File: src/rtl/lmul_recon_if.sv
// Operand/result bundle for the shift-add reconstructor (numerator = q * d + r).
// The master drives the operands, and the slave (the reconstructor) returns results and pass-throughs.
interface lmul_recon_if #(
    parameter int unsigned QUOTIENT_WIDTH    = 10,
    parameter int unsigned DENOMINATOR_WIDTH = 10,
    parameter int unsigned NUMERATOR_WIDTH   = 10
) ();
    localparam int unsigned PRODUCT_WIDTH = QUOTIENT_WIDTH + DENOMINATOR_WIDTH + 1;

    logic [QUOTIENT_WIDTH-1:0]    quotient_in;
    logic [DENOMINATOR_WIDTH-1:0] denominator_in;
    logic [NUMERATOR_WIDTH-1:0]   remainder_in;
    logic                         valid_in;
    logic [PRODUCT_WIDTH-1:0]     numerator_out;
    logic                         overflow_out;
    logic                         valid_out;
    logic [QUOTIENT_WIDTH-1:0]    quotient_out;
    logic [DENOMINATOR_WIDTH-1:0] denominator_out;
    logic [NUMERATOR_WIDTH-1:0]   remainder_out;

    modport master (
        output quotient_in, denominator_in, remainder_in, valid_in,
        input  numerator_out, overflow_out, valid_out, quotient_out, denominator_out,
               remainder_out
    );

    modport slave (
        input  quotient_in, denominator_in, remainder_in, valid_in,
        output numerator_out, overflow_out, valid_out, quotient_out, denominator_out,
               remainder_out
    );
endinterface

File: src/rtl/lmul_recon.sv
// Pipelined signed shift-add reconstructor, which computes numerator = quotient * denominator + remainder.
// Each stage adds one partial product, starting with the MSB. The sign is applied after the last stage.
module lmul_recon #(
    parameter int unsigned QUOTIENT_WIDTH    = 10,
    parameter int unsigned DENOMINATOR_WIDTH = 10,
    parameter int unsigned NUMERATOR_WIDTH   = 10
) (
    input logic          clk,
    input logic          reset,
    lmul_recon_if.slave  bus
);
    localparam int unsigned PRODUCT_WIDTH = QUOTIENT_WIDTH + DENOMINATOR_WIDTH + 1;
    localparam int unsigned LATENCY       = QUOTIENT_WIDTH + 1;
    localparam int unsigned QW            = QUOTIENT_WIDTH;
    localparam int unsigned DW            = DENOMINATOR_WIDTH;
    localparam int unsigned NW            = NUMERATOR_WIDTH;
    localparam int unsigned PW            = PRODUCT_WIDTH;
    localparam int unsigned LastStage     = LATENCY - 1;

    logic          valid_q [LATENCY];
    logic          valid_d [LATENCY];
    logic [PW-1:0] acc_q   [LATENCY];
    logic [PW-1:0] acc_d   [LATENCY];
    logic [QW-1:0] mag_q   [LATENCY];
    logic [QW-1:0] mag_d   [LATENCY];
    logic          sign_q  [LATENCY];
    logic          sign_d  [LATENCY];
    logic [DW-1:0] den_q   [LATENCY];
    logic [DW-1:0] den_d   [LATENCY];
    logic [NW-1:0] rem_q   [LATENCY];
    logic [NW-1:0] rem_d   [LATENCY];
    logic [QW-1:0] quo_q   [LATENCY];
    logic [QW-1:0] quo_d   [LATENCY];

    always_comb begin
        valid_d[0] = bus.valid_in;
        acc_d[0]   = '0;
        // The magnitude of -2^(QW-1) wraps to 2^(QW-1), which is still correct as unsigned.
        mag_d[0]   = bus.quotient_in[QW-1] ? -bus.quotient_in : bus.quotient_in;
        sign_d[0]  = bus.quotient_in[QW-1];
        den_d[0]   = bus.denominator_in;
        rem_d[0]   = bus.remainder_in;
        quo_d[0]   = bus.quotient_in;
        for (int k = 1; k < int'(LATENCY); k++) begin
            valid_d[k] = valid_q[k-1];
            acc_d[k]   = acc_q[k-1];
            if (mag_q[k-1][QW-k]) begin
                acc_d[k] = acc_q[k-1] + (PW'(den_q[k-1]) << (QW - k));
            end
            mag_d[k]  = mag_q[k-1];
            sign_d[k] = sign_q[k-1];
            den_d[k]  = den_q[k-1];
            rem_d[k]  = rem_q[k-1];
            quo_d[k]  = quo_q[k-1];
        end
    end

    always_ff @(posedge clk or negedge reset) begin
        if (!reset) begin
            for (int k = 0; k < int'(LATENCY); k++) begin
                valid_q[k] <= 1'b0;
                acc_q[k]   <= '0;
                mag_q[k]   <= '0;
                sign_q[k]  <= 1'b0;
                den_q[k]   <= '0;
                rem_q[k]   <= '0;
                quo_q[k]   <= '0;
            end
        end else begin
            for (int k = 0; k < int'(LATENCY); k++) begin
                valid_q[k] <= valid_d[k];
                acc_q[k]   <= acc_d[k];
                mag_q[k]   <= mag_d[k];
                sign_q[k]  <= sign_d[k];
                den_q[k]   <= den_d[k];
                rem_q[k]   <= rem_d[k];
                quo_q[k]   <= quo_d[k];
            end
        end
    end

    logic [PW-1:0]    product;
    logic [PW-1:0]    rem_ext;
    logic [PW-1:0]    numerator;
    logic [PW-NW:0]   upper;
    logic             fits;

    always_comb begin
        product   = sign_q[LastStage] ? -acc_q[LastStage] : acc_q[LastStage];
        rem_ext   = {{(PW - NW){rem_q[LastStage][NW-1]}}, rem_q[LastStage]};
        numerator = product + rem_ext;
        // The value fits in NW signed bits only when all bits from NW-1 upward are identical.
        upper     = numerator[PW-1:NW-1];
        fits      = (&upper) | ~(|upper);

        bus.numerator_out   = numerator;
        bus.overflow_out    = valid_q[LastStage] & ~fits;
        bus.valid_out       = valid_q[LastStage];
        bus.quotient_out    = quo_q[LastStage];
        bus.denominator_out = den_q[LastStage];
        bus.remainder_out   = rem_q[LastStage];
    end
endmodule

File: src/flat_wrapper.sv
// flat-port wrapper written by rule: the top's interface ports become plain ports
module lmul_recon_flat 
#(
    parameter int unsigned QUOTIENT_WIDTH    = 10,
    parameter int unsigned DENOMINATOR_WIDTH = 10,
    parameter int unsigned NUMERATOR_WIDTH   = 10
)
  (clk, reset, bus_quotient_in, bus_denominator_in, bus_remainder_in, bus_valid_in, bus_numerator_out, bus_overflow_out, bus_valid_out, bus_quotient_out, bus_denominator_out, bus_remainder_out);
  lmul_recon_if #(.QUOTIENT_WIDTH(QUOTIENT_WIDTH), .DENOMINATOR_WIDTH(DENOMINATOR_WIDTH), .NUMERATOR_WIDTH(NUMERATOR_WIDTH)) bus_i ();
  input logic clk;
  input logic reset;
  input wire logic [$bits(bus_i.quotient_in)-1:0] bus_quotient_in;
  input wire logic [$bits(bus_i.denominator_in)-1:0] bus_denominator_in;
  input wire logic [$bits(bus_i.remainder_in)-1:0] bus_remainder_in;
  input wire logic [$bits(bus_i.valid_in)-1:0] bus_valid_in;
  output wire logic [$bits(bus_i.numerator_out)-1:0] bus_numerator_out;
  output wire logic [$bits(bus_i.overflow_out)-1:0] bus_overflow_out;
  output wire logic [$bits(bus_i.valid_out)-1:0] bus_valid_out;
  output wire logic [$bits(bus_i.quotient_out)-1:0] bus_quotient_out;
  output wire logic [$bits(bus_i.denominator_out)-1:0] bus_denominator_out;
  output wire logic [$bits(bus_i.remainder_out)-1:0] bus_remainder_out;
  assign bus_i.quotient_in = bus_quotient_in;
  assign bus_i.denominator_in = bus_denominator_in;
  assign bus_i.remainder_in = bus_remainder_in;
  assign bus_i.valid_in = bus_valid_in;
  assign bus_numerator_out = bus_i.numerator_out;
  assign bus_overflow_out = bus_i.overflow_out;
  assign bus_valid_out = bus_i.valid_out;
  assign bus_quotient_out = bus_i.quotient_out;
  assign bus_denominator_out = bus_i.denominator_out;
  assign bus_remainder_out = bus_i.remainder_out;
  lmul_recon #(.QUOTIENT_WIDTH(QUOTIENT_WIDTH), .DENOMINATOR_WIDTH(DENOMINATOR_WIDTH), .NUMERATOR_WIDTH(NUMERATOR_WIDTH)) u_core (.clk(clk), .reset(reset), .bus(bus_i));
endmodule
File: config.mk
export PLATFORM = asap7
export DESIGN_NAME = lmul_recon_flat
export DESIGN_NICKNAME = d
export VERILOG_FILES = /design/src/rtl/lmul_recon_if.sv /design/src/rtl/lmul_recon.sv /design/src/flat_wrapper.sv
export SDC_FILE = /design/constraint.sdc
export NUM_CORES = 1
export LEC_CHECK = 0
export BUFFER_PORTS_ARGS = -buffer_cell BUFx2_ASAP7_75t_R
export CELL_PAD_IN_SITES_DETAIL_PLACEMENT = 1
export CELL_PAD_IN_SITES_GLOBAL_PLACEMENT = 2
export CORE_UTILIZATION = 49
export CORNER = BC
export DETAILED_ROUTE_END_ITERATION = 8
export PLACE_DENSITY_LB_ADDON = 0.15
export SLEW_MARGIN = 25
export SYNTH_ARGS = -nofsm -noshare
export SYNTH_HDL_FRONTEND = slang
export SYNTH_SLANG_ARGS = --single-unit
File: constraint.sdc
# times in ps, capacitances in fF
create_clock -name clk -period 1180 [get_ports clk]
set_input_delay 59 -clock clk [delete_from_list [all_inputs] [get_ports clk]]
set_output_delay 59 -clock clk [all_outputs]
set_load 1 [all_outputs]
* Yosys cells after proc, flatten, opt, wreduce, memory -nomap -nowiden *
Cells that the tools add are included.

operators by class
  add/subtract/negate cells = 12
  multiplexer cells = 12
  bitwise operators = 4
  reduce and logical (&&, ||, !) cells = 2

operators with widths
  kind               number
  $mux 21            10
  $add 21x10->21     1
  $add 21x11->21     1
  $add 21x12->21     1
  $add 21x13->21     1
  $add 21x14->21     1
  $add 21x15->21     1
  $add 21x16->21     1
  $add 21x17->21     1
  $add 21x18->21     1
  $add 21x21->21     1
  $neg 21->21        1
  $mux 19            1
  $reduce_and 12->1  1
  $reduce_or 12->1   1
  $mux 10            1
  $neg 10->10        1
  $not 1->1          2
  $and 1x1->1        1
  $or 1x1->1         1

word-level totals
  flip-flop bits (word level) = 617
  input bits = 33
  output and inout bits = 53

* Depth between registers and ports, before layout *
Gate-level depths: netlist of run 1.

  word-level depth = 8
  mapped depth = 20
  mapped depth without buffers = 20

* Worst setup path after synthesis of run 1 *
OpenSTA, ideal clock, no wires.

  path kind = register -> register
  start = register u_core.den_q, in the netlist u_core.den_d[1]
  end = register u_core.acc_q[20] (netlist bit)
  setup time = 14.7 ps
  arrival time = 424.3 ps
  setup slack = 741.0 ps
  cell stages (with the launch flop) = 21
  path buffers = 0
  period minus slack after synthesis = 439.0 ps
  cells stage by stage = DFFASRHQNx1 NOR2x1 FAx1 INVx1 FAx1 INVx1 FAx1 MAJx2 MAJx2 MAJx2 MAJx2 INVx1 FAx1 OR3x1 OR3x1 OR3x1 OR2x2 OR3x1 OR2x2 NOR2x1 XNOR2x2

RTL lines
  item                              line              text
  start: declaration                lmul_recon.sv:28  logic [DW-1:0] den_q [LATENCY];
  start signal: indexed assignment  lmul_recon.sv:75  den_q[k] <= den_d[k];
  end signal: indexed assignment    lmul_recon.sv:72  acc_q[k] <= acc_d[k];
  end: declaration                  lmul_recon.sv:22  logic [PW-1:0] acc_q [LATENCY];

* Final worst setup path of run 1 *
  start = register u_core.rem_q, in the netlist u_core.bus.remainder_out[9]
  end = output port bus_overflow_out

on the way
  longest elaborated chain between the ends = 6
  elaborated cells on any way between the ends = 7
  those cells by class = 1 x add/sub; 4 x bitwise; 2 x reduce/logical

RTL lines
  item                              line                text
  start: declaration                lmul_recon.sv:30    logic [NW-1:0] rem_q [LATENCY];
  start signal: indexed assignment  lmul_recon.sv:76    rem_q[k] <= rem_d[k];
  $add 21x21->21 *                  lmul_recon.sv:91    numerator = product + rem_ext;
  $reduce_or 12->1                  lmul_recon.sv:94    fits = (&upper) | ~(|upper);
  $not 1->1                         lmul_recon.sv:94
  $or 1x1->1 *                      lmul_recon.sv:94
  $not 1->1 *                       lmul_recon.sv:97    bus.overflow_out = valid_q[LastStage] & ~fits;
  $and 1x1->1 *                     lmul_recon.sv:97
  end: declaration                  flat_wrapper.sv:17  output wire logic [$bits(bus_i.overflow_out)-1:0] bus_overflow_out;

Mark *: on every way between the ends. The rest lies on a longest branch, timed or not.

==> results of run 1 <==
[repair_timing]
action | 4_1_cts | 5_1_grt
hold buffers | 85 | 0
gates resized for setup | 0 | 0
endpoints found under the hold margin | 68 | 0
endpoints found under the setup margin | 0 | 0
[where the power goes]
group | switching, W | leakage, nW | internal [W] | total (W)
clock network | 0.000237 | 12.1 | 0.000278 | 0.000516
logic | 0.000270 | 90.7 | 0.000338 | 0.000607
registers | 0.0000917 | 64.5 | 0.000695 | 0.000787
total | 0.000599 | 167 | 0.00131 | 0.00191
[layout by cell type, fill, tap and decap left out, types with 39 or more instances in the layout]
cell type and count:
AND2x2 40, BUFx2 172, DFFASRHQNx1 548, FAx1 39, INVx1 484, MAJx2 72
NAND2x1 63, NOR2x1 88, OA21x2 54, OR3x1 42, TIEHIx1 548, XNOR2x2 124
XOR2x2 48
[critical path: cells and delay by family (launching register included)]
family / cells / cell delay (ps)
AO/OA/AOI/OAI: 5 / 90
buffers and inverters: 2 / 120
AND/OR/NAND/NOR: 3 / 107
flip-flops: 1 / 108
XOR/XNOR: 1 / 30
[kinds of logic after synthesis]
kind of cell	synth area share [%]
buffers and inverters	7.46
XOR/XNOR	8.61
flip-flops	63.6
AND/OR/NAND/NOR	9.20
adder cells (fa/ha/maj)	5.33
AO/OA/AOI/OAI	5.74
other	0.0134
[registers in the layout (all words and copies together) (netlist names)]
| register | count |
|---|---|
| u_core.acc_q | 162 |
| u_core.den_d | 100 |
| u_core.rem_d | 100 |
| u_core.quo_d | 91 |
| u_core.mag_d | 54 |
| u_core.bus.denominator_out | 10 |
| u_core.bus.quotient_out | 10 |
| u_core.bus.remainder_out | 10 |
| u_core.valid_d | 10 |
| u_core.bus.valid_out | 1 |
[cell usage after synthesis (all sizes together), types with 11 or more instances]
master	instances
INV	487
FA	39
OAI21	24
NOR2	88
AND5	11
OR2	26
AO21	25
OA211	11
OR4	12
XOR2	48
OA21	54
XNOR2	127
MAJ	72
AND4	18
NAND2	63
DFFASRHQN	548
OR3	42
BUF	37
AND2	40
[final cells by class]
type | count | area (sq um) | area share (%)
multi-input combinational | 765 | 94.3 | 24.8
sequential | 548 | 208 | 54.6
tie | 548 | 24.0 | 6.29
clock buffer | 42 | 11.3 | 2.96
clock inverter | 10 | 1.65 | 0.433
tap | 238 | 6.94 | 1.82
timing repair buffer | 178 | 13.6 | 3.57
inverter | 487 | 21.4 | 5.61
[metal layers]
layer	global-route usage [%]	vias up	share of wire, %
M1	-	6268	-
M2	12.5	9089	32
M3	17.1	335	61
M4	1.27	81	4.9
M5	1.21	0	2.1
M6	0	0	0
M7	0	-	0
[per-stage QoR]
stage | instances | power [W]
2_1_floorplan | 2385 | 0.00132
3_3_place_gp | 2677 | 0.00140
3_5_place_dp | 2677 | 0.00141
4_1_cts | 2814 | 0.00193
5_1_grt | 2816 | 0.00198
6_report | 2816 | 0.00191
[how the worst max path moves through the flow]
| stage | to | slack, ps |
|---|---|---|
| after floorplan | u_core.acc_q[20] | 741 |
| after global placement | bus_overflow_out | 663 |
| after detailed placement | bus_overflow_out | 660 |
| after CTS | bus_overflow_out | 572 |
| after global routing | bus_overflow_out | 552 |
| final | bus_overflow_out | 573 |
==> impl_metrics.env, run 1 <==
export IMPL_place_ws_ps=660
export IMPL_gr_total_overflow=0
export IMPL_ys_warn_count=1
export IMPL_critPathMaxStageDelay_ps=108
export IMPL_start_util_pct=49.4
export IMPL_synth_cells=1838
export IMPL_max_slew_margin_pct=2.21
export IMPL_worst_slew_pin_slew_ps=313
export IMPL_post_route_cell_area_sq_um=381
export IMPL_gp_congestion=0.560
export IMPL_detail_route_first_pass_iterations=3
export IMPL_route_detailed_vias_per_inst=5.60
export IMPL_ys_seq_area_share_pct=63.6
export IMPL_critPathCaptureType="output pin"
export IMPL_grt_pass1_wl_mm=7.13
export IMPL_m3_wirelength_mm=2.48
export IMPL_clkLatencyLatePin_ps=80
export IMPL_clock_sinks=548
export IMPL_critical_path_class="reg -> out"
export IMPL_htreeDepth=1
export IMPL_grtUsageTotal_pct=6.68
export IMPL_ir_drop_v=0.00188
export IMPL_synth_area_sq_um=326
export IMPL_placed_area_sq_um=361
export IMPL_cp_slowest_cell="DFFASRHQNx1"
export IMPL_p_per_area_nw_per_um2=5020
export IMPL_cp_common_cell="AND5x1"
export IMPL_vias=15800
export IMPL_async_flop_share_pct=100
export IMPL_postLayoutSetupSlackWorst_ps=573
export IMPL_ios=86
export IMPL_routed_wl_mm=4.07
export IMPL_first_global_vias=16200
export IMPL_critPathLaunchType="flip-flop"
export IMPL_synth_area_leader_cell="DFFASRHQNx1"
export IMPL_wl_m4_microns=199
export IMPL_post_drt_wl_per_cell_microns=1.45
export IMPL_drc=0
export IMPL_finalNetCount=2628
export IMPL_min_period_over_period_pct=51.4
export IMPL_r2r_slack_ps=718
export IMPL_die_w_microns=27.8
export IMPL_syn_area_per_cell_sq_um=0.178
export IMPL_p_leak_nw=167
export IMPL_setup_viol=0
export IMPL_hold_viol_final=0
export IMPL_cts_buffers=28
export IMPL_maxCapViolations=0
export IMPL_core_area_sq_um=661
export IMPL_crit_start="u_core.bus.remainder_out[9]"
export IMPL_fmax_mhz=1650
export IMPL_die_area_sq_um=773
export IMPL_cp_data_arrival_time_ps=548
export IMPL_tns_ps=0
export IMPL_grt_max_degree=111
export IMPL_worst_r2r_cell_count=20
export IMPL_num_rows=95
export IMPL_fin_crit_ps=607
export IMPL_synth_seq_cells=548
export IMPL_area_growth_pct=16.7
export IMPL_grt_setup_unrepaired="false"
export IMPL_wl_m2_mm=1.30
export IMPL_yosys_most_used_dff="DFFASRHQNx1"
export IMPL_status="finished clean"
export IMPL_hold_ws_ps=5.10
export IMPL_critical_path_max_fanout=26
export IMPL_drtIter0Drc=383
export IMPL_diodes=0
export IMPL_synth_area_top_cells="DFFASRHQNx1 64%, INVx1 6.5%, XNOR2x2 6.1%"
export IMPL_min_path_type="in -> async"
export IMPL_cts_buffer_depth=3
export IMPL_finalMaxSlewViolations=0
export IMPL_fillers=4179
export IMPL_ant_nets=0
export IMPL_drive_above_1_share_pct=24.2
export IMPL_path_cells="INVx1 -> OR4x1 -> AOI221x1 -> AOI22x1 -> AO221x1 -> AO22x1 -> XOR2x2 -> AND5x1 -> AND5x1 -> AOI211x1 -> BUFx2"
export IMPL_clk_pin_slew_ps=16
export IMPL_dp_hpwl_mm=3.00
export IMPL_fp_dieH_microns=27.8
export IMPL_worstPathRequired_ps=1121
export IMPL_port_buffers=85
export IMPL_clockRootBuffer="BUFx8"
export IMPL_yosysTopAreaCellShare_pct=63.6
export IMPL_regToRegStartpoint="u_core.den_d[1]"
export IMPL_r2r_end="u_core.acc_q[20]"
export IMPL_final_core_util_pct=57.6
export IMPL_finClkSkew_ps=9.77
export IMPL_postCtsSetupRepairBufs=0
export IMPL_cts_tree="done"
export IMPL_ys_types=43
No activity file was read; power rests on OpenSTA's default activity.
==> inputs of run 2 (changes only) <==
Settings changed: CORE_UTILIZATION 49 to 45.
Clock period 1180 ps to 560 ps, I/O delays scaled along.
==> run 2 against run 1 <==
Cell count is 3.4% higher. First-iteration DRC count down 6.5%. Worst setup slack lost 540 ps. Register-to-register slack got worse by 620 ps. Clock-buffer cell count fell by 7. Sequential power up 110%. Wire length increased by 5.7%. Non-clock buffer count is 88 higher. Clock power is 100% higher. Critical endpoint unchanged.
==> impl_metrics.env, run 2 (synthesis results as in run 1) <==
export IMPL_status="finished clean"
export IMPL_finalMaxSlewViolations=0
export IMPL_cts_tree="done"
export IMPL_power_switching_w=0.00127
export IMPL_htreeDepth=1
export IMPL_clkLatencyLatePin_ps=79
export IMPL_clock_sinks=548
export IMPL_grt_setup_unrepaired="false"
export IMPL_route_detailed_vias_per_inst=5.50
export IMPL_worst_slew_pin_slew_ps=206
export IMPL_drc=0
export IMPL_report_power_total_w=0.00398
export IMPL_area_growth_pct=18.4
export IMPL_hold_viol_final=0
export IMPL_diodes=0
export IMPL_fin_crit_ps=528
export IMPL_worstPathRequired_ps=532
export IMPL_detail_route_first_pass_iterations=4
export IMPL_grt_max_degree=103
export IMPL_cp_data_arrival_time_ps=500
export IMPL_drtIter0Drc=358
export IMPL_die_area_sq_um=837
export IMPL_seq_power_share_pct=41.8
export IMPL_gp_congestion=0.581
export IMPL_fmax_mhz=1890
export IMPL_critical_path_class="reg -> out"
export IMPL_critPathCaptureType="output pin"
export IMPL_tns_ps=0
export IMPL_wl_m2_mm=1.41
export IMPL_drive_above_1_share_pct=26.7
export IMPL_ios=86
export IMPL_setup_viol=0
export IMPL_die_w_microns=28.9
export IMPL_final_cell_mix="548 x DFFASRHQNx1, 548 x TIEHIx1, 484 x INVx1, 257 x BUFx2, 124 x XNOR2x2"
export IMPL_finClkSkew_ps=9.91
export IMPL_wl_m4_microns=190
export IMPL_min_path_type="in -> reg"
export IMPL_m3_wirelength_mm=2.60
export IMPL_ir_drop_v=0.00374
export IMPL_first_global_vias=16400
export IMPL_num_rows=99
export IMPL_largest_reg_flops=162
export IMPL_dp_hpwl_mm=3.03
export IMPL_critPathLaunchType="flip-flop"
export IMPL_routed_wl_mm=4.31
export IMPL_cts_buffer_depth=3
export IMPL_ant_nets=0
export IMPL_critical_path_max_fanout=23
export IMPL_power_share_clock_pct=25.8
export IMPL_p_per_area_nw_per_um2=10300
export IMPL_grtUsageTotal_pct=6.45
export IMPL_swShare_pct=32.0
export IMPL_vias=16000
export IMPL_internal_power_w=0.00271
export IMPL_core_area_sq_um=719
export IMPL_port_buffers=85
export IMPL_postCtsSetupRepairBufs=0
export IMPL_p_leak_nw=170
export IMPL_top_register="u_core.acc_q"
export IMPL_clockRootBuffer="BUFx8"
export IMPL_gr_total_overflow=0
export IMPL_pwr_share_comb_pct=32.5
export IMPL_min_period_over_period_pct=94.3
export IMPL_post_drt_wl_per_cell_microns=1.48
export IMPL_grt_pass1_wl_mm=7.41
export IMPL_cts_buffers=28
export IMPL_start_util_pct=45.4
export IMPL_maxCapViolations=0
export IMPL_fp_dieH_microns=28.9
export IMPL_routed_top_layer="M5"
export IMPL_clk_pin_slew_ps=15
export IMPL_finalNetCount=2716
export IMPL_max_slew_margin_pct=35.6
==> run 2: cell count changes in the layout (fill, tap and decap cells not counted), sizes merged <==
| cell | previous run | this run |
|---|---|---|
| BUF | 220 | 301 |
| INV | 494 | 501 |
| CKINVDC | 3 | 2 |
==> run 2: final timing paths <==
check	from	to	slack (ps)	cells past startpoint
setup / recovery	u_core.bus.quotient_out[9]	bus_overflow_out	32	14
hold / removal	bus_valid_in	u_core.valid_d[9]	7	6
setup reg to reg	u_core.den_d[1]	u_core.acc_q[20]	98	20
hold reg to reg	u_core.rem_d[33]	u_core.rem_d[23]	24	1
max in group asynchronous	reset	u_core.mag_d[44]	445	6
min in group asynchronous	reset	u_core.den_d[44]	18	5
==> run 2: repair_timing <==
item                                    in CTS  in global routing
hold buffers                               173                  0
hold endpoints to repair                   178                  0
endpoints found under the setup margin       0                  1
==> run 2: final cells by class <==
cell class / count / area [sq um]
fillers: 4600 / 333
inverters: 487 / 21.4
tie cells: 548 / 24.0
repair buffers: 266 / 19.9
clock buffers: 35 / 9.84
multi-input cells: 765 / 94.3
clock inverters: 16 / 1.90
flip-flops and latches: 548 / 208
well taps: 248 / 7.23
==> run 2: per-layer routing <==
layer / up-vias / track usage (%)
M6: 0 / 0
M5: 0 / 1.26
M1: 6441 / -
M4: 82 / 1.19
M7: - / 0
M3: 304 / 16.2
M2: 9202 / 12.3
==> run 2: per-stage QoR <==
stage          worst slack, ps  util (%)  area [sq um]  std cells  hold slack, ps
5_1_grt                   18.3      53.7           386       2913            2.79
3_3_place_gp               104      50.3           362       2689            29.1
6_report                  31.6      53.7           386       2913            6.99
4_1_cts                   10.8      53.7           386       2913           0.116
2_1_floorplan              121         -           350       2385            11.1
3_5_place_dp               100      50.3           362       2689            29.1
==> run 2: worst max-delay path, stage by stage (launching register included) <==
cell	delay, ps
DFFASRHQNx1	90
BUFx6f	37
OR2x2	21
OA211x2	28
NAND3x1	22
AND4x1	41
AND3x1	22
OA21x2	15
AO22x1	17
XOR2x2	24
INVx4	6
AND5x2	22
AND5x1	31
AOI211x1	14
BUFx2	17
==> run 2: power groups by stage <==
stage | Combinational (W) | Clock, W | Sequential (W)
floorplan | 0.00114 | 0 | 0.00164
global placement | 0.00126 | 0 | 0.00169
detailed placement | 0.00127 | 0 | 0.00169
CTS | 0.00130 | 0.00105 | 0.00166
global route | 0.00135 | 0.00109 | 0.00167
finish | 0.00129 | 0.00103 | 0.00166
==> inputs of run 3 (changes only) <==
Settings changed: ABC_AREA from default to 1, CAP_MARGIN from default to 15.
==> run 3 against run 2 <==
Sequential power is 4% lower. Wire length up 7.1%. Area after synthesis rose by 4.0%. Sequential share of layout area decreased by 1.8 points. Largest cell class unchanged. Cell count rose by 8.0%. Hold slack worse by 0.89 ps. Largest power group unchanged. Register-to-register slack better by 27 ps.
==> impl_metrics.env, run 3 <==
export IMPL_finalMaxSlewViolations=0
export IMPL_dp_hpwl_mm=3.38
export IMPL_maxCapViolations=0
export IMPL_synth_area_leader_cell="DFFASRHQNx1"
export IMPL_r2r_slack_ps=125
export IMPL_internal_power_w=0.00266
export IMPL_diodes=0
export IMPL_route_detailed_vias_per_inst=5.49
export IMPL_syn_area_per_cell_sq_um=0.164
export IMPL_ios=86
export IMPL_min_path_type="in -> reg"
export IMPL_critical_path_class="reg -> out"
export IMPL_tns_ps=0
export IMPL_status="finished clean"
export IMPL_fp_dieH_microns=29.5
export IMPL_ys_seq_area_share_pct=61.2
export IMPL_yosys_most_used_dff="DFFASRHQNx1"
export IMPL_detail_route_first_pass_iterations=4
export IMPL_fin_cells=3146
export IMPL_finalNetCount=2945
export IMPL_area_growth_pct=17.7
export IMPL_final_cell_mix="583 x INVx1, 548 x DFFASRHQNx1, 548 x TIEHIx1, 254 x BUFx2, 210 x NOR2x1"
export IMPL_fin_crit_ps=528
export IMPL_post_drt_wl_per_cell_microns=1.47
export IMPL_max_slew_margin_pct=29.4
export IMPL_worst_slew_pin_slew_ps=226
export IMPL_pwr_share_comb_pct=36.0
export IMPL_clkLatencyLatePin_ps=77
export IMPL_synth_cells=2068
export IMPL_cts_buffer_depth=3
export IMPL_grt_setup_unrepaired="false"
export IMPL_routed_wl_mm=4.61
export IMPL_min_period_over_period_pct=94.2
export IMPL_synth_area_sq_um=340
export IMPL_htreeDepth=1
export IMPL_worstPathRequired_ps=532
export IMPL_fillers=4886
export IMPL_hold_viol_final=0
export IMPL_seq_power_share_pct=38.9
export IMPL_grt_pass1_wl_mm=8.01
export IMPL_dp_cells=2933
export IMPL_placed_area_sq_um=376
export IMPL_gp_congestion=0.588
export IMPL_p_per_area_nw_per_um2=10300
export IMPL_finClkSkew_ps=9.26
export IMPL_clockRootBuffer="BUFx8"
export IMPL_cts_tree="done"
export IMPL_swShare_pct=35.2
export IMPL_core_area_sq_um=748
export IMPL_ys_types=37
export IMPL_critical_path_max_fanout=16
export IMPL_synth_seq_cells=548
export IMPL_power_share_clock_pct=25.2
export IMPL_first_global_vias=17900
export IMPL_cts_buffers=28
export IMPL_postCtsSetupRepairBufs=0
export IMPL_yosysTopAreaCellShare_pct=61.2
export IMPL_port_buffers=85
export IMPL_vias=17300
export IMPL_gr_total_overflow=0
export IMPL_setup_viol=0
export IMPL_fmax_mhz=1890
export IMPL_largest_reg_flops=162
export IMPL_grt_max_degree=115
export IMPL_grtUsageTotal_pct=6.72
export IMPL_final_common_cell="INVx1"
export IMPL_ys_warn_count=1
export IMPL_critPathLaunchType="flip-flop"
export IMPL_post_route_cell_area_sq_um=400
export IMPL_critPathCaptureType="output pin"
export IMPL_drc=0
export IMPL_num_rows=101
export IMPL_async_flop_share_pct=100
export IMPL_die_w_microns=29.5
export IMPL_synth_common_cells="583 x INVx1, 548 x DFFASRHQNx1, 210 x NOR2x1, 125 x NAND2x1, 121 x XOR2x2"
export IMPL_cp_data_arrival_time_ps=500
export IMPL_ant_nets=0
export IMPL_yosysMostFrequentCell="INVx1"
export IMPL_synth_area_top_cells="DFFASRHQNx1 61%, INVx1 7.5%, XOR2x2 5.7%"
export IMPL_die_area_sq_um=868
export IMPL_clk_pin_slew_ps=15
export IMPL_top_register="u_core.acc_q"
export IMPL_p_leak_nw=169
export IMPL_start_util_pct=45.4
export IMPL_drtIter0Drc=318
export IMPL_clock_sinks=548
export IMPL_ir_drop_v=0.00559
export IMPL_power_switching_w=0.00145
export IMPL_drive_above_1_share_pct=18.9
## run 3: cell count changes in the layout (fill, tap and decap cells not counted), sizes merged, moves of 25 or more
cell | previous run | this run
MAJ | 72 | 0
INV | 501 | 593
NOR2 | 88 | 217
AO21 | 25 | 93
AOI21 | 10 | 58
OR3 | 42 | 1
NAND2 | 63 | 134
XOR2 | 48 | 121
OAI21 | 24 | 60
XNOR2 | 127 | 28
OA21 | 54 | 29
## run 3: worst max-delay path, stage by stage, from the launching register on
cell	delay, ps
DFFASRHQNx1	40
BUFx3	29
INVx1	62
OAI21x1	42
XOR2x2	36
NAND2x1	14
NAND2x1	25
NAND2x1	14
NOR2x1	14
INVx1	9
OAI21x1	23
XOR2x2	30
NAND2x1	11
NOR2x1	11
NAND3x1	11
NOR2x1	14
NOR2x2	8
BUFx2	14
## run 3: worst paths after layout
kind | cells past startpoint | start | to
worst max-delay path | 17 | u_core.bus.quotient_out[9] | bus_overflow_out
worst min-delay path | 6 | bus_remainder_in[9] | u_core.rem_d[99]
worst max register to register | 24 | u_core.den_d[1] | u_core.acc_q[20]
worst min register to register | 1 | u_core.mag_d[20] | u_core.mag_d[10]
max in group asynchronous | 5 | reset | u_core.quo_d[39]
min in group asynchronous | 5 | reset | u_core.acc_q[183]
## run 3: area by class of cell
type	instances	area [sq um]	share of cell area, %
clock buffers	43	10.6	2.65
clock inverters	7	1.01	0.252
inverters	587	25.8	6.45
multi-input cells	904	104	26.0
flip-flops and latches	548	208	52.0
well taps	253	7.38	1.85
tie cells	548	24.0	6.00
repair buffers	256	19.2	4.81
## run 3: cell families (layout without fill, tap and decap cells)
family,Yosys count,after routing,synth area share [%]
fa+ha+maj,39,39,2.34
other cells,1,548,0.0129
xor+xnor,149,149,7.05
buf+inv,615,893,8.23
flops,548,548,61.2
simple gates,435,435,12.2
compound gates,281,281,9.00
## run 3: what timing repair did
action / in CTS / in global routing
hold endpoints to repair: 127 / 0
setup endpoints to repair: 0 / 0
hold buffers: 163 / 0
## run 3: per-layer routing
layer / part of all wire, % / global-route usage [%] / vias up / routed length, microns
M2: 32 / 12.7 / 9938 / 1490
M4: 3.9 / 1.18 / 91 / 180
M1: - / - / 6973 / -
M5: 2.1 / 1.10 / 0 / 97
M7: 0 / 0 / - / 0
M3: 62 / 17.2 / 268 / 2850
M6: 0 / 0 / 0 / 0
## run 3: power groups by stage
stage | combinational [W] | clock (W) | sequential [W]
2_1_floorplan | 0.00132 | 0 | 0.00158
3_3_place_gp | 0.00144 | 0 | 0.00162
3_5_place_dp | 0.00147 | 0 | 0.00163
4_1_cts | 0.00149 | 0.00106 | 0.00160
5_1_grt | 0.00156 | 0.00110 | 0.00161
6_report | 0.00148 | 0.00103 | 0.00160
## run 3: stage by stage
step	utilization, %	hold WS [ps]	setup slack [ps]	power, W
2_1_floorplan	-	11.1	150	0.00290
3_3_place_gp	50.3	29.1	124	0.00307
3_5_place_dp	50.3	29.1	117	0.00310
4_1_cts	53.4	0.112	27.6	0.00415
5_1_grt	53.4	1.88	11.7	0.00427
6_report	53.4	6.10	32.3	0.00411
